<file path="src/rtl/vga_pkg.sv">
// Shared text-mode definitions: character codes, screen geometry defaults and
// the writer state encoding, common to the UART text writer and the char-gen.
package vga_pkg;

  localparam int unsigned DEF_COLS   = 80;
  localparam int unsigned DEF_ROWS   = 30;
  localparam int unsigned DEF_ADDR_W = 12;

  localparam int unsigned COL_W = 7;
  localparam int unsigned ROW_W = 5;
  localparam int unsigned CHR_W = 8;

  localparam logic [CHR_W-1:0] CHR_BS    = 8'h08;
  localparam logic [CHR_W-1:0] CHR_LF    = 8'h0A;
  localparam logic [CHR_W-1:0] CHR_FF    = 8'h0C;
  localparam logic [CHR_W-1:0] CHR_CR    = 8'h0D;
  localparam logic [CHR_W-1:0] CHR_SPACE = 8'h20;
  localparam logic [CHR_W-1:0] CHR_TILDE = 8'h7E;

  typedef enum logic {
    IDLE,
    CLEAR
  } state_t;

  // Glyph range the char-gen can render.
  function automatic logic is_printable(input logic [CHR_W-1:0] c);
    return (c >= CHR_SPACE) && (c <= CHR_TILDE);
  endfunction

endpackage

</file>
<file path="src/rtl/uart_text_writer_if.sv">
// Byte stream from uart_rx in, text RAM write port out.
// master = the text writer, slave = its environment (receiver + RAM).
interface uart_text_writer_if #(
  parameter int unsigned ADDR_W = 12
);

  logic [7:0]        rx_data;
  logic              rx_send;
  logic              rx_fe;
  logic              wr_en;
  logic [ADDR_W-1:0] wr_addr;
  logic [7:0]        wr_data;

  modport master (
    input  rx_data, rx_send, rx_fe,
    output wr_en, wr_addr, wr_data
  );

  modport slave (
    output rx_data, rx_send, rx_fe,
    input  wr_en, wr_addr, wr_data
  );

endinterface

</file>
<file path="src/rtl/text_cursor.sv">
// Text cursor: col/row registers with all wrap rules, plus the linear
// text RAM address of the current cell.
module text_cursor
  import vga_pkg::*;
#(
  parameter int unsigned COLS   = DEF_COLS,
  parameter int unsigned ROWS   = DEF_ROWS,
  parameter int unsigned ADDR_W = DEF_ADDR_W
) (
  input  logic              clock100,
  input  logic              reset,
  input  logic              inc,
  input  logic              dec,
  input  logic              cr,
  input  logic              lf,
  input  logic              home,
  output logic [COL_W-1:0]  col,
  output logic [ROW_W-1:0]  row,
  output logic [ADDR_W-1:0] addr_c
);

  localparam logic [COL_W-1:0] COL_LAST = COL_W'(COLS - 1);
  localparam logic [ROW_W-1:0] ROW_LAST = ROW_W'(ROWS - 1);

  logic [COL_W-1:0] col_d;
  logic [ROW_W-1:0] row_d;
  logic [ROW_W-1:0] row_next;

  // Row below the current one; bottom row wraps to the top (no scrolling).
  assign row_next = (row == ROW_LAST) ? '0 : row + ROW_W'(1);

  always_comb begin
    col_d = col;
    row_d = row;
    if (home) begin
      col_d = '0;
      row_d = '0;
    end else if (inc) begin
      if (col == COL_LAST) begin
        col_d = '0;
        row_d = row_next;
      end else begin
        col_d = col + COL_W'(1);
      end
    end else if (dec) begin
      if (col != '0) begin
        col_d = col - COL_W'(1);
      end
    end else if (cr) begin
      col_d = '0;
    end else if (lf) begin
      row_d = row_next;
    end
  end

  always_ff @(posedge clock100) begin
    if (reset) begin
      col <= '0;
      row <= '0;
    end else begin
      col <= col_d;
      row <= row_d;
    end
  end

  assign addr_c = ADDR_W'(32'(row) * COLS + 32'(col));

endmodule

</file>
<file path="src/rtl/uart_text_writer.sv">
// Turns the uart_rx byte stream into char-gen text RAM writes: printable
// bytes, CR/LF/BS cursor control and an FF full-screen clear sweep.
module uart_text_writer
  import vga_pkg::*;
#(
  parameter int unsigned COLS   = DEF_COLS,
  parameter int unsigned ROWS   = DEF_ROWS,
  parameter int unsigned ADDR_W = DEF_ADDR_W
) (
  input  logic               clock100,
  input  logic               reset,
  uart_text_writer_if.master bus,
  output logic [COL_W-1:0]   cursor_col,
  output logic [ROW_W-1:0]   cursor_row,
  output logic               busy,
  output logic               overrun,
  output logic [7:0]         fe_cnt
);

  localparam int unsigned CELLS = COLS * ROWS;
  localparam int unsigned CLR_W = ADDR_W + 1;

  state_t            state_q, state_d;
  logic [CLR_W-1:0]  clr_q, clr_d;
  logic              wr_en_d;
  logic [ADDR_W-1:0] wr_addr_d;
  logic [7:0]        wr_data_d;
  logic              busy_d;
  logic              overrun_d;
  logic [7:0]        fe_cnt_d;

  logic              cur_inc, cur_dec, cur_cr, cur_lf, cur_home;
  logic [ADDR_W-1:0] cur_addr;

  text_cursor #(
    .COLS   (COLS),
    .ROWS   (ROWS),
    .ADDR_W (ADDR_W)
  ) u_cursor (
    .clock100 (clock100),
    .reset    (reset),
    .inc      (cur_inc),
    .dec      (cur_dec),
    .cr       (cur_cr),
    .lf       (cur_lf),
    .home     (cur_home),
    .col      (cursor_col),
    .row      (cursor_row),
    .addr_c   (cur_addr)
  );

  // Decode, clear sweep and error bookkeeping; every result lands in a register.
  always_comb begin
    state_d   = state_q;
    clr_d     = clr_q;
    wr_en_d   = 1'b0;
    wr_addr_d = bus.wr_addr;
    wr_data_d = bus.wr_data;
    busy_d    = busy;
    overrun_d = overrun;
    fe_cnt_d  = fe_cnt;
    cur_inc   = 1'b0;
    cur_dec   = 1'b0;
    cur_cr    = 1'b0;
    cur_lf    = 1'b0;
    cur_home  = 1'b0;

    if (bus.rx_send && bus.rx_fe && (fe_cnt != 8'hFF)) begin
      fe_cnt_d = fe_cnt + 8'd1;
    end

    case (state_q)
      IDLE: begin
        if (bus.rx_send && !bus.rx_fe) begin
          if (is_printable(bus.rx_data)) begin
            wr_en_d   = 1'b1;
            wr_addr_d = cur_addr;
            wr_data_d = bus.rx_data;
            cur_inc   = 1'b1;
          end else begin
            case (bus.rx_data)
              CHR_CR: cur_cr = 1'b1;
              CHR_LF: cur_lf = 1'b1;
              CHR_BS: begin
                if (cursor_col != '0) begin
                  cur_dec   = 1'b1;
                  wr_en_d   = 1'b1;
                  wr_addr_d = cur_addr - ADDR_W'(1);
                  wr_data_d = CHR_SPACE;
                end
              end
              CHR_FF: begin
                // First sweep write (address 0) goes out together with busy.
                state_d   = CLEAR;
                busy_d    = 1'b1;
                cur_home  = 1'b1;
                wr_en_d   = 1'b1;
                wr_addr_d = '0;
                wr_data_d = CHR_SPACE;
                clr_d     = CLR_W'(1);
              end
              default: ;
            endcase
          end
        end
      end

      CLEAR: begin
        if (bus.rx_send) begin
          overrun_d = 1'b1;
        end
        if (clr_q == CLR_W'(CELLS)) begin
          state_d = IDLE;
          busy_d  = 1'b0;
        end else begin
          wr_en_d   = 1'b1;
          wr_addr_d = ADDR_W'(clr_q);
          wr_data_d = CHR_SPACE;
          clr_d     = clr_q + CLR_W'(1);
        end
      end

      default: state_d = IDLE;
    endcase
  end

  always_ff @(posedge clock100) begin
    if (reset) begin
      state_q     <= IDLE;
      clr_q       <= '0;
      bus.wr_en   <= 1'b0;
      bus.wr_addr <= '0;
      bus.wr_data <= '0;
      busy        <= 1'b0;
      overrun     <= 1'b0;
      fe_cnt      <= '0;
    end else begin
      state_q     <= state_d;
      clr_q       <= clr_d;
      bus.wr_en   <= wr_en_d;
      bus.wr_addr <= wr_addr_d;
      bus.wr_data <= wr_data_d;
      busy        <= busy_d;
      overrun     <= overrun_d;
      fe_cnt      <= fe_cnt_d;
    end
  end

endmodule

</file>
<file path="src/flat_wrapper.sv">
// flat-port wrapper written by rule: the top's interface ports become plain ports
module uart_text_writer_flat import vga_pkg::*;
#(
  parameter int unsigned COLS   = DEF_COLS,
  parameter int unsigned ROWS   = DEF_ROWS,
  parameter int unsigned ADDR_W = DEF_ADDR_W
)
  (clock100, reset, cursor_col, cursor_row, busy, overrun, fe_cnt, bus_rx_data, bus_rx_send, bus_rx_fe, bus_wr_en, bus_wr_addr, bus_wr_data);
  uart_text_writer_if #(.ADDR_W(ADDR_W)) bus_i ();
  input  logic clock100;
  input  logic reset;
  output logic [COL_W-1:0] cursor_col;
  output logic [ROW_W-1:0] cursor_row;
  output logic busy;
  output logic overrun;
  output logic [7:0] fe_cnt;
  input wire logic [$bits(bus_i.rx_data)-1:0] bus_rx_data;
  input wire logic [$bits(bus_i.rx_send)-1:0] bus_rx_send;
  input wire logic [$bits(bus_i.rx_fe)-1:0] bus_rx_fe;
  output wire logic [$bits(bus_i.wr_en)-1:0] bus_wr_en;
  output wire logic [$bits(bus_i.wr_addr)-1:0] bus_wr_addr;
  output wire logic [$bits(bus_i.wr_data)-1:0] bus_wr_data;
  assign bus_i.rx_data = bus_rx_data;
  assign bus_i.rx_send = bus_rx_send;
  assign bus_i.rx_fe = bus_rx_fe;
  assign bus_wr_en = bus_i.wr_en;
  assign bus_wr_addr = bus_i.wr_addr;
  assign bus_wr_data = bus_i.wr_data;
  uart_text_writer #(.COLS(COLS), .ROWS(ROWS), .ADDR_W(ADDR_W)) u_core (.clock100(clock100), .reset(reset), .bus(bus_i), .cursor_col(cursor_col), .cursor_row(cursor_row), .busy(busy), .overrun(overrun), .fe_cnt(fe_cnt));
endmodule
</file>
<file path="config.mk">
export PLATFORM = asap7
export DESIGN_NAME = uart_text_writer_flat
export DESIGN_NICKNAME = d
export VERILOG_FILES = /design/src/rtl/vga_pkg.sv /design/src/rtl/uart_text_writer_if.sv /design/src/rtl/text_cursor.sv /design/src/rtl/uart_text_writer.sv /design/src/flat_wrapper.sv
export SDC_FILE = /design/constraint.sdc
export NUM_CORES = 1
export LEC_CHECK = 0
export BUFFER_PORTS_ARGS = -buffer_cell BUFx4_ASAP7_75t_R
export CORE_MARGIN = 1
export CORE_UTILIZATION = 28
export CORNER = TC
export CTS_CLUSTER_SIZE = 10
export DETAILED_ROUTE_END_ITERATION = 8
export GPL_ROUTABILITY_DRIVEN = 0
export GPL_TIMING_DRIVEN = 1
export PLACE_DENSITY = 0.5
export SLEW_MARGIN = 20
export SYNTH_ARGS = -nofsm -noshare
export SYNTH_HDL_FRONTEND = slang
export SYNTH_SLANG_ARGS = --single-unit
</file>
<file path="constraint.sdc">
# times in ps, capacitances in fF
create_clock -name clock100 -period 431 [get_ports clock100]
set_input_delay 64.65 -clock clock100 [delete_from_list [all_inputs] [get_ports clock100]]
set_output_delay 64.65 -clock clock100 [all_outputs]
set_load 5 [all_outputs]
</file>
# Word-level counts from Yosys, hierarchy flattened
# Index checks and enable logic that the tools add are counted.
# word_totals
elab_cells,114
ff_bits,57
input_bits,12
output_inout_bits,43
# op_classes
add_sub_neg,7
n_lt_le_gt_ge,2
mux,59
bitwise,1
n_eq_ne,19
reduce_logical,15
mul,1
# op_table
op,count
$mux 13,4
$mux 12,4
$pmux 12 s2,2
$mux 7,5
$eq 8x4->1 const B,4
$mux 8,4
$pmux 8 s2,2
$mux 5,6
$mux 1,27
$pmux 13 s2,1
$reduce_and 4->1,4
$add 13x1->13 const B,1
$eq 13x12->1 const B,1
$add 12x7->12,1
$sub 12x1->12 const B,1
$ne 2x2->1 const B,5
$add 8x1->8 const B,1
$ge 8x6->1 const B,1
$le 8x7->1 const B,1
$mul 5x3->8 const B,1
$ne 8x8->1 const B,1
$pmux 1 s2,4
$add 7x1->7 const B,1
$eq 7x7->1 const B,1
other kinds (15),21

# Depth between registers and ports, before layout
# Gate-level depths: netlist (run 1).
# depth
word_depth,9
mapped_depth,12
ltp_nobuf,10

# Cells and area by module
# Synthesis (run 1) repeated with hierarchy kept, for this count alone.
# unflattened
cells_unflattened,448
area_unflattened_um2,53.625
# by_module_without_submodules
module,cells_per_inst,area_per_inst_um2,instances,seq_area_each_um2
uart_text_writer,294,36.319,1,12.830
text_cursor,154,17.306,1,3.499

# Worst setup path before layout (run 1)
# Ideal clock, no wire load.
# synth_path
path_kind,reg2reg
startpoint,register u_core.u_cursor.row[1]
endpoint,"register, netlist name u_core.bus.wr_addr[11]"
t_required_ps,411.7
stages_incl_launch_ff,11
slack_ps,-16.6
arrival_time_ps,428.3
setup_time_ps,19.3
path_buffers,1
synth_period_minus_slack_ps,447.6
cell_sequence,DFFHQNx1 -> BUFx2 -> INVx1 -> FAx1 -> INVx1 -> FAx1 -> AND5x1 -> AND2x2 -> AND2x2 -> AND5x1 -> AO211x2
# synth_between
elab_chain_cells,8
# synth_lines
item,line_no,text
start: declaration,text_cursor.sv:18,"output logic [ROW_W-1:0] row,"
start signal: assignment,text_cursor.sv:62,row <= row_d;
$mul 5x3->8 *,text_cursor.sv:66,assign addr_c = ADDR_W'(32'(row) * COLS + 32'(col));
$add 12x7->12 *,text_cursor.sv:66,
$sub 12x1->12,uart_text_writer.sv:88,wr_addr_d = cur_addr - ADDR_W'(1);
$mux 12,uart_text_writer.sv:85,if (cursor_col != '0) begin
$pmux 12 s2,uart_text_writer.sv:81,case (bus.rx_data)
$mux 12 *,uart_text_writer.sv:75,if (is_printable(bus.rx_data)) begin
$mux 12 *,uart_text_writer.sv:74,if (bus.rx_send && !bus.rx_fe) begin
$pmux 12 s2 *,uart_text_writer.sv:72,case (state_q)
# Every way passes the cells marked *; elsewhere a longest branch is shown, timed or not. The select of a mux whose other input is x is not followed.
# A chain may end at the register's enable or synchronous reset.

# Final worst setup path (run 1)
# layout_path
startpoint,register u_core.u_cursor.row[0]
endpoint,"register, netlist name u_core.bus.wr_addr[10]"
# layout_between
elab_chain_cells,8
# layout_lines
item,line_no
$mul 5x3->8 *,text_cursor.sv:66
$add 12x7->12 *,text_cursor.sv:66
$sub 12x1->12,uart_text_writer.sv:88
$mux 12,uart_text_writer.sv:85
$pmux 12 s2,uart_text_writer.sv:81
$mux 12 *,uart_text_writer.sv:75
$mux 12 *,uart_text_writer.sv:74
$pmux 12 s2 *,uart_text_writer.sv:72
# Marked as above.

==> results of run 1 <==
-- registers in the layout, indices dropped and copies added (netlist names) --
| name | flops |
|---|---|
| u_core.clr_q | 13 |
| u_core.bus.wr_addr | 12 |
| u_core.fe_cnt | 8 |
| u_core.bus.wr_data | 7 |
| u_core.u_cursor.col | 7 |
| u_core.u_cursor.row | 5 |
| u_core.bus.wr_en | 1 |
| u_core.busy | 1 |
| u_core.overrun | 1 |
| u_core.state_q | 1 |
-- routing by layer --
| layer | wire (um) | share of wire [%] | global-route usage [%] | vias to the layer above |
|---|---|---|---|---|
| M1 | - | - | - | 1752 |
| M5 | 34 | 2.7 | 1.44 | 0 |
| M4 | 70 | 5.6 | 1.34 | 44 |
| M6 | 0 | 0 | 0 | 0 |
| M2 | 537 | 43 | 13.7 | 2314 |
| M3 | 610 | 49 | 11.6 | 202 |
| M7 | 0 | 0 | 0 | - |
-- critical path, cell delays in order, from the launching register on --
cell and delay (ps):
DFFHQNx1 62, BUFx3 30, OR2x2 29, NOR2x1 17, FAx1 54, INVx1 43
AO32x1 43, AO21x1 29, OA221x2 35, OA211x2 36, OR3x1 29
-- worst max path at each step --
| stage | start | slack [ps] | cells past startpoint | endpoint |
|---|---|---|---|---|
| finish | u_core.u_cursor.row[0]$_SDFFE_PP0P_ | 25 | 10 | u_core.bus.wr_addr[10]$_SDFFE_PP0P_ |
| global route | u_core.u_cursor.row[0]$_SDFFE_PP0P_ | 9 | 10 | u_core.bus.wr_addr[10]$_SDFFE_PP0P_ |
| CTS | u_core.u_cursor.row[0]$_SDFFE_PP0P_ | 28 | 10 | u_core.bus.wr_addr[10]$_SDFFE_PP0P_ |
| detailed placement | u_core.u_cursor.row[0]$_SDFFE_PP0P_ | 30 | 10 | u_core.bus.wr_addr[10]$_SDFFE_PP0P_ |
| global placement | u_core.u_cursor.row[0]$_SDFFE_PP0P_ | 37 | 10 | u_core.bus.wr_addr[10]$_SDFFE_PP0P_ |
| floorplan | u_core.u_cursor.col[4]$_SDFFE_PP0P_ | 2 | 10 | u_core.bus.wr_addr[11]$_SDFFE_PP0P_ |
-- cell usage after synthesis (all sizes together), types with 2 or more instances --
cell type | number | area share (%)
INV | 62 | 4.8
DFFHQN | 56 | 29
AND3 | 35 | 5.4
BUF | 32 | 4.4
OR3 | 31 | 4.8
AND2 | 30 | 4.6
NAND2 | 30 | 4.6
AO21 | 29 | 4.5
OA21 | 24 | 4.3
NOR2 | 22 | 3.4
OA211 | 18 | 3.7
OR4 | 14 | 2.5
XNOR2 | 14 | 4.0
AOI21 | 10 | 2.1
OR2 | 10 | 1.5
AND4 | 9 | 1.7
OAI21 | 9 | 1.9
AO221 | 7 | 1.8
AND5 | 6 | 1.2
XOR2 | 6 | 1.7
AO22 | 4 | 0.93
AO211 | 3 | 1.2
AOI211 | 3 | 0.93
FA | 3 | 1.1
AO32 | 2 | 0.41
AOI221 | 2 | 0.72
NAND3 | 2 | 0.57
OR5 | 2 | 0.41
-- layout make-up --
cell class / count / area (sq um)
clock buffers: 5 / 0.510
flip-flops and latches: 56 / 16.3
well taps: 104 / 3.03
inverters: 62 / 2.74
tie cells: 1 / 0.0437
repair buffers: 76 / 7.42
fillers: 956 / 133
clock inverters: 3 / 0.379
multi-input cells: 330 / 35.1
-- power by group through the flow --
stage          Sequential [uW]  Clock, uW  Combinational (uW)
2_1_floorplan              165          0                39.2
3_3_place_gp               165          0                53.2
3_5_place_dp               165          0                53.4
4_1_cts                    158       89.5                53.4
5_1_grt                    158       94.5                55.4
6_report                   158       87.5                52.9
-- per-stage QoR --
step | utilization [%] | cell area (sq um)
floorplan | - | 56.7
global placement | 32.5 | 64.6
detailed placement | 32.5 | 64.6
CTS | 33.0 | 65.5
global route | 33.0 | 65.5
finish | 33.0 | 65.5
-- logic make-up after synthesis --
logic type	synth area share [%]
xor+xnor	5.66
flops	28.8
simple gates	31.3
fa+ha+maj	1.08
other cells	0.0772
buf+inv	9.17
compound gates	23.8
==> flow_metrics.tcl, run 1 <==
set metrics [dict create \
    status "complete, no violations" \
    relSlewSlack_pct 57.2 \
    crit_path_end_kind "flip-flop" \
    h-tree-depth 2 \
    syn_nets 496 \
    swShare_pct 30.1 \
    dieHeight_um 16.2 \
    port_buffers 53 \
    p_comb_share_pct 17.7 \
    finClkSkew_ps 5.03 \
    max_freq_mhz 2460 \
    first_pass_iters 4 \
    pwr_density_cell_nw_per_um2 4560 \
    cts_buffer_depth 2 \
    hold_path_depth 2 \
    grt_overflow 0 \
    clk_root_buffer_cell "BUFx4" \
    cts_inserted_buffers 5 \
    final.setup.tns_ps 0 \
    grt_pass1_wl_um 2000 \
    report.final.hold_viol_count 0 \
    initial_core_util_pct 28.5 \
    dp.cells 629 \
    hold_class "input port to flip-flop" \
    p_sw_uw 89.9 \
    r2r_setup_slack_ps 25 \
    timing.final.crit_share_pct 94.3 \
    cts_hold_buf 0 \
    p_leak_uw 0.0680 \
    cp.arrival_ps 470 \
    synth_cell_type_count 37 \
    clock_sinks 56 \
    ys.flop_type "DFFHQNx1" \
    clk_pin_slew_worst_paths_ps 37 \
    internal-power_uw 209 \
    clock_latency_ps 64 \
    final_common_cell "INVx1" \
    yosysSeqAreaShare_pct 28.8 \
    worst_slew_pin_slew_ps 137 \
    cts_resized 0 \
    peakVddDrop_mv 1.49 \
    grt_pass1_vias 4049 \
    grt_use_total_pct 5.81 \
    drtAntennaViolNets 0 \
    die_w_um 16.2 \
    layout.nets 547 \
    drc 0 \
    p_total_uw 299 \
    holdWs_ps 21.9 \
    rows 52 \
    worstReg2RegStart "u_core.u_cursor.row[0]$_SDFFE_PP0P_" \
    wl_um 1250 \
    hold_path.startpoint "reset" \
    grt_max_degree 21 \
    dp_slack_ps 30.3 \
    dr_total_vias 4312 \
    async_reset_ff_share_pct 0 \
    postCtsSetupRepairBufs 0 \
    fin_ws_ps 24.6 \
    ios 55 \
    drive_gt1_share_pct 37.1 \
    startpoint_type "flip-flop" \
    synth_seq_cells 56 \
    cts_tree "built" \
    hpwlAfterDp_um 955 \
    syn_area_sq_um 56.6 \
    setup_violations 0 \
    drt_iter0_drc 101 \
    core_area_sq_um 199 \
    die_area_sq_um 263 \
    crit_required_ps 495 \
    syn-mean-instance-area_sq_um 0.118 \
    rr_worst_depth 10 \
    syn_to_final_growth_pct 15.7 \
    wl_per_cell_um 1.97 \
    insertedDiodeCount 0 \
    power.share.sequential_pct 53.0 \
    finalCriticalPeriod_ps 406 \
    stdcell_count 637 \
    r2r-end "u_core.bus.wr_addr[10]$_SDFFE_PP0P_" \
    crit_fanout 9 \
    syn_inst 481 \
    hold_end "u_core.clr_q[1]$_SDFFE_PP0P_" \
    final_cell_mix "60 x INVx1, 58 x BUFx4, 56 x DFFHQNx1" \
    vias_per_cell 6.77 \
    yosys_warnings 1 \
    drv_cap 0 \
    finalMaxSlewViolations 0 \
    worstSetupPathType "flip-flop to flip-flop" \
    rsz0062_at_grt "false" \
    clkPwrFrac_pct 29.3 \
]
Power figures use the tool's default switching activity.
==> inputs of run 2 (changes only) <==
==> constraint.sdc (replaced) <==
# times in ps, capacitances in fF
create_clock -name clock100 -period 330 [get_ports clock100]
set_input_delay 49.5 -clock clock100 [delete_from_list [all_inputs] [get_ports clock100]]
set_output_delay 49.5 -clock clock100 [all_outputs]
set_load 5 [all_outputs]
==> flow_metrics.tcl, run 2 (synthesized netlist as in run 1, its figures left out) <==
set metrics [dict create \
    die_w_um 16.2 \
    cts_tree "built" \
    rr_worst_depth 11 \
    regMostFlops "u_core.clr_q" \
    peakVddDrop_mv 2.03 \
    cts_inserted_buffers 5 \
    largest_reg_flops 13 \
    rows 52 \
    cp_cell_sequence "XNOR2x2 > NOR2x1 > FAx1 > BUFx3 > BUFx3 > AND4x1 > OA211x2 > AO211x2 > AO211x2 > AND5x2 > AO211x2" \
    path_delay_family "compound AO/OA/AOI/OAI gates" \
    cts_hold_buf 0 \
    core_area_sq_um 199 \
    reg_top3 "u_core.clr_q x13, u_core.bus.wr_addr x12, u_core.fe_cnt x8" \
    dp.cells 696 \
    crit_required_ps 382 \
    wl_per_cell_um 1.83 \
    max_freq_mhz 2610 \
    finalCriticalPeriod_ps 384 \
    multi_input_area_sq_um 35.8 \
    first_pass_iters 3 \
    drv_cap 0 \
    insertedDiodeCount 0 \
    wl_m4_um 74 \
    pwr_density_cell_nw_per_um2 5720 \
    hold_path_depth 2 \
    finalMaxSlewViolations 0 \
    hold_path.startpoint "reset" \
    hold_end "u_core.clr_q[1]$_SDFFE_PP0P_" \
    grt_max_degree 20 \
    initial_core_util_pct 28.5 \
    port_buffers 53 \
    final_cell_mix "97 x BUFx3, 60 x INVx1, 58 x BUFx4" \
    grt_use_total_pct 6.04 \
    violations "setup timing" \
    clk_pin_slew_worst_paths_ps 35 \
    setup_violations 6 \
    worstSetupPathType "flip-flop to flip-flop" \
    clock_sinks 56 \
    timing.critical_path.buf_inv 2 \
    final_common_cell "BUFx3" \
    hold_class "input port to flip-flop" \
    wl_m2_um 549 \
    wl_m3_um 650 \
    grt_overflow 0 \
    startpoint_type "flip-flop" \
    drc 0 \
    h-tree-depth 2 \
    dr_total_vias 4629 \
    crit_fanout 5 \
    stdcell_count 718 \
    die_area_sq_um 263 \
    critPathMostFrequentCell "AO211x2" \
    rsz0062_at_grt "true" \
    r2r-end "u_core.bus.wr_addr[11]$_SDFFE_PP0P_" \
    ff_latch_area_sq_um 16.3 \
    layout.nets 628 \
    timing.final.crit_share_pct 116 \
    cts_buffer_depth 2 \
    fin_ws_ps -53.7 \
    cpPeakStageDelay_ps 72 \
    wl_um 1310 \
    ios 55 \
    hpwlAfterDp_um 1030 \
    relSlewSlack_pct 69.9 \
    crit_path_end_kind "flip-flop" \
    worst_slew_pin_slew_ps 96.3 \
    vias_per_cell 6.45 \
    cp.arrival_ps 436 \
    clock_latency_ps 63 \
    clk_root_buffer_cell "BUFx4" \
    dieHeight_um 16.2 \
    p_leak_uw 0.0853 \
    grt_pass1_wl_um 2090 \
    r2r_setup_slack_ps -54 \
    grt_pass1_vias 4434 \
    crit_slowest_cell "DFFHQNx1" \
    status "finished with violations" \
    report.final.hold_viol_count 0 \
    n_fill_cell 1026 \
    finClkSkew_ps 4.51 \
    worstReg2RegStart "u_core.u_cursor.row[1]$_SDFFE_PP0P_" \
    drive_gt1_share_pct 47.2 \
    holdWs_ps 6.35 \
    syn_to_final_growth_pct 31.0 \
    drtAntennaViolNets 0 \
    drt_iter0_drc 98 \
]
-- run 2: power breakdown --
part / internal (uW) / switching (uW)
registers: 205 / 1.99
logic: 40.8 / 38.6
clock network: 62.7 / 75.5
total: 309 / 116
-- run 2: metrics by stage --
step	setup WS (ps)	utilization, %	area, sq um	TNS, ps	total power (uW)
floorplan	-63.4	-	57.3	-367	268
global placement	-63.4	35.8	71.0	-519	293
detailed placement	-69.3	35.8	71.0	-574	293
CTS	-59.2	36.9	73.3	-299	427
global route	-68.9	37.4	74.2	-367	436
finish	-53.7	37.4	74.2	-267	425
-- run 2: routing by layer --
metal	GRT usage, %	up-vias	part of all wire, %
M7	0	-	0
M4	1.40	44	5.6
M5	1.57	0	3.0
M6	0	0	0
M1	-	1914	-
M2	13.9	2492	42
M3	12.3	179	50
-- run 2: what timing repair did --
item                       CTS  global route
gates resized for setup      5             6
setup buffers                8             7
pin swaps                   16            16
setup endpoints to repair    9            16
gates cloned                 0             1
-- run 2: worst reg2reg max path, delay by kind of cell, from the launching register on --
kind | cells | stage delay, ps
AOI/OAI and AO/OA | 4 | 103
and+or+nand+nor | 3 | 85
adders and majority gates | 1 | 25
xor gates and xnor gates | 1 | 39
DFF | 1 | 72
buffers and inverters | 2 | 49
-- run 2: worst max path at each step --
stage	start	slack [ps]	cells after the start	endpoint
global placement	u_core.u_cursor.row[0]$_SDFFE_PP0P_	-63	9	u_core.bus.wr_addr[11]$_SDFFE_PP0P_
global route	u_core.u_cursor.row[0]$_SDFFE_PP0P_	-69	9	u_core.bus.wr_addr[11]$_SDFFE_PP0P_
CTS	u_core.u_cursor.row[1]$_SDFFE_PP0P_	-59	10	u_core.bus.wr_addr[10]$_SDFFE_PP0P_
finish	u_core.u_cursor.row[1]$_SDFFE_PP0P_	-54	11	u_core.bus.wr_addr[11]$_SDFFE_PP0P_
detailed placement	u_core.u_cursor.row[0]$_SDFFE_PP0P_	-69	9	u_core.bus.wr_addr[11]$_SDFFE_PP0P_
floorplan	u_core.u_cursor.col[4]$_SDFFE_PP0P_	-63	10	u_core.bus.wr_addr[11]$_SDFFE_PP0P_
-- run 2: layout make-up --
class | instances | area share, %
multi-input combinational | 330 | 48.2
tie | 1 | 0.0590
clock inverter | 2 | 0.609
inverter | 62 | 3.77
timing repair buffer | 157 | 20.0
sequential | 56 | 22.0
tap | 104 | 4.09
clock buffer | 6 | 1.28
==> inputs of run 3 (changes only) <==
--- a/config.mk
+++ b/config.mk
@@ -5,6 +5,7 @@
 export SDC_FILE = /design/constraint.sdc
 export NUM_CORES = 1
 export LEC_CHECK = 0
+export ABC_AREA = 1
 export BUFFER_PORTS_ARGS = -buffer_cell BUFx4_ASAP7_75t_R
 export CORE_MARGIN = 1
 export CORE_UTILIZATION = 28
==> flow_metrics.tcl, run 3 <==
set metrics [dict create \
    clock_latency_ps 64 \
    yosys_warnings 1 \
    cp.arrival_ps 428 \
    initial_core_util_pct 28.6 \
    report.final.hold_viol_count 0 \
    cpPeakStageDelay_ps 69 \
    cts_inserted_buffers 5 \
    final.setup.tns_ps -215 \
    cts_tree "built" \
    h-tree-depth 2 \
    syn_to_final_growth_pct 28.2 \
    crit_required_ps 381 \
    worstSetupPathType "flip-flop to flip-flop" \
    yosys.area.top_type "DFFHQNx1" \
    dieHeight_um 16.3 \
    drive_gt1_share_pct 36.2 \
    die_area_sq_um 265 \
    finalMaxSlewViolations 0 \
    syn_nets 514 \
    pwr_density_cell_nw_per_um2 6110 \
    rows 52 \
    layout.nets 643 \
    highest_layer "M5" \
    dp_slack_ps -63.6 \
    drv_cap 0 \
    max_freq_mhz 2650 \
    first_pass_iters 3 \
    final_cell_mix "80 x INVx1, 77 x BUFx3, 58 x BUFx4" \
    setup_violations 6 \
    violations "setup timing" \
    drtAntennaViolNets 0 \
    clk_pin_slew_worst_paths_ps 36 \
    crit_slowest_cell "DFFHQNx1" \
    vias_per_cell 5.83 \
    synth_top_cell_area_share_pct 28.5 \
    largest_reg_flops 13 \
    cts_buffer_depth 2 \
    yosysSeqAreaShare_pct 28.5 \
    wl_per_cell_um 1.66 \
    final_common_cell "INVx1" \
    fin_ws_ps -46.7 \
    finalCriticalPeriod_ps 377 \
    synth_area_leaders "DFFHQNx1 29%, NAND2x1 8.6%, NOR2x1 7.0%, INVx1 6.3%, AO21x1 6.3%" \
    grt_pass1_vias 4152 \
    grt_pass1_wl_um 1990 \
    hold_class "input port to flip-flop" \
    p_leak_uw 0.0787 \
    critPathMostFrequentCell "NAND2x1" \
    drt_iter0_drc 61 \
    syn_area_sq_um 57.2 \
    synth_most_common_cell "INVx1" \
    crit_path_end_kind "flip-flop" \
    relSlewSlack_pct 72.7 \
    clk_root_buffer_cell "BUFx4" \
    regMostFlops "u_core.clr_q" \
    core_area_sq_um 200 \
    clock_sinks 56 \
    utilization_pct 36.6 \
    worst_slew_pin_slew_ps 87.3 \
    status "finished with violations" \
    wl_m3_um 562 \
    rsz0062_at_grt "true" \
    grt_use_total_pct 5.76 \
    ys_top_cells_by_count "83 x INVx1, 56 x DFFHQNx1, 56 x NAND2x1" \
    ios 55 \
    holdWs_ps 11.6 \
    finClkSkew_ps 5.19 \
    startpoint_type "flip-flop" \
    wl_m4_um 79 \
    wl_um 1220 \
    cts_hold_buf 0 \
    die_w_um 16.3 \
    syn_inst 499 \
    hold_path_depth 2 \
    grt_max_degree 20 \
    dr_total_vias 4275 \
    synth_cell_type_count 37 \
    drc 0 \
    grt_overflow 0 \
    port_buffers 53 \
    synth_seq_cells 56 \
    ys.flop_type "DFFHQNx1" \
    crit_fanout 3 \
    wl_m2_um 548 \
    timing.final.crit_share_pct 114 \
    rr_worst_depth 13 \
    insertedDiodeCount 0 \
    cp_cell_sequence "NOR2x1 > FAx1 > INVx1 > FAx1 > AND2x2 > NAND2x2 > NOR3x1 > NAND2x1 > NOR2x1 > NAND2x1 > NAND2x1 > AO21x1 > AOI21x1" \
    hpwlAfterDp_um 993 \
    syn-mean-instance-area_sq_um 0.115 \
    peakVddDrop_mv 2.22 \
    async_reset_ff_share_pct 0 \
    reg_top3 "u_core.clr_q x13, u_core.bus.wr_addr x12, u_core.fe_cnt x8" \
]
==> run 3: through the flow <==
stage                     power, uW  instance area (sq um)  instances
after floorplan                 286                   57.2        499
after CTS                       451                   72.9        728
after global routing            463                   73.4        733
after global placement          316                   71.2        717
final                           449                   73.4        733
after detailed placement        316                   71.2        717
==> run 3: layer usage <==
metal	vias to the layer above	global-route usage (%)
M1	1849	-
M2	2255	14.1
M3	148	11.0
M4	23	1.59
M5	0	1.41
M6	0	0
M7	-	0
==> run 3: cells by family (layout without fill, tap and decap cells) <==
| kind of cell | Yosys count | after routing | synth area share [%] |
|---|---|---|---|
| flip-flops | 56 | 56 | 28.5 |
| XOR/XNOR | 15 | 15 | 4.21 |
| other | 1 | 1 | 0.0765 |
| AND/OR/NAND/NOR | 189 | 189 | 31.6 |
| adder cells (fa/ha/maj) | 3 | 3 | 1.07 |
| AO/OA/AOI/OAI | 126 | 126 | 24.4 |
| buffers and inverters | 109 | 239 | 10.2 |
==> run 3: area by class of cell <==
| class | instances | area [sq um] |
|---|---|---|
| Tap cell | 104 | 3.03 |
| Inverter | 95 | 4.46 |
| Timing Repair Buffer | 136 | 13.0 |
| Clock inverter | 2 | 0.452 |
| Clock buffer | 6 | 0.948 |
| Sequential cell | 56 | 16.3 |
| Multi-Input combinational cell | 333 | 35.1 |
| Fill cell | 1004 | 127 |
| Tie cell | 1 | 0.0437 |
==> run 3: report_power, final <==
| group | total, uW | internal (uW) | switching [uW] |
|---|---|---|---|
| Combinational | 102 | 47.2 | 54.8 |
| Clock | 139 | 62.7 | 75.9 |
| Sequential | 208 | 205 | 3.01 |
==> run 3: worst max-delay path: cells and delay by family, from the launching register on <==
| kind | cells | cell delay (ps) |
|---|---|---|
| AO/OA/AOI/OAI | 2 | 35 |
| AND/OR/NAND/NOR | 8 | 155 |
| buffers and inverters | 1 | 21 |
| flip-flops | 1 | 69 |
| adder cells (fa/ha/maj) | 2 | 83 |
==> run 3: what timing repair did <==
action | 4_1_cts | 5_1_grt
cloned | 0 | 0
setup buffers | 3 | 5
pin swaps | 12 | 5
setup endpoints to repair | 6 | 17
resized for setup | 2 | 0
==> run 3: path summary, 6_finish.rpt <==
check	from	end	slack, ps
setup / recovery	u_core.u_cursor.row[0]$_SDFFE_PP0P_	u_core.bus.wr_addr[10]$_SDFFE_PP0P_	-47
hold / removal	reset	u_core.busy$_SDFFE_PP0P_	12
setup reg to reg	u_core.u_cursor.row[0]$_SDFFE_PP0P_	u_core.bus.wr_addr[10]$_SDFFE_PP0P_	-47
hold reg to reg	u_core.bus.wr_addr[5]$_SDFFE_PP0P_	u_core.bus.wr_addr[5]$_SDFFE_PP0P_	52
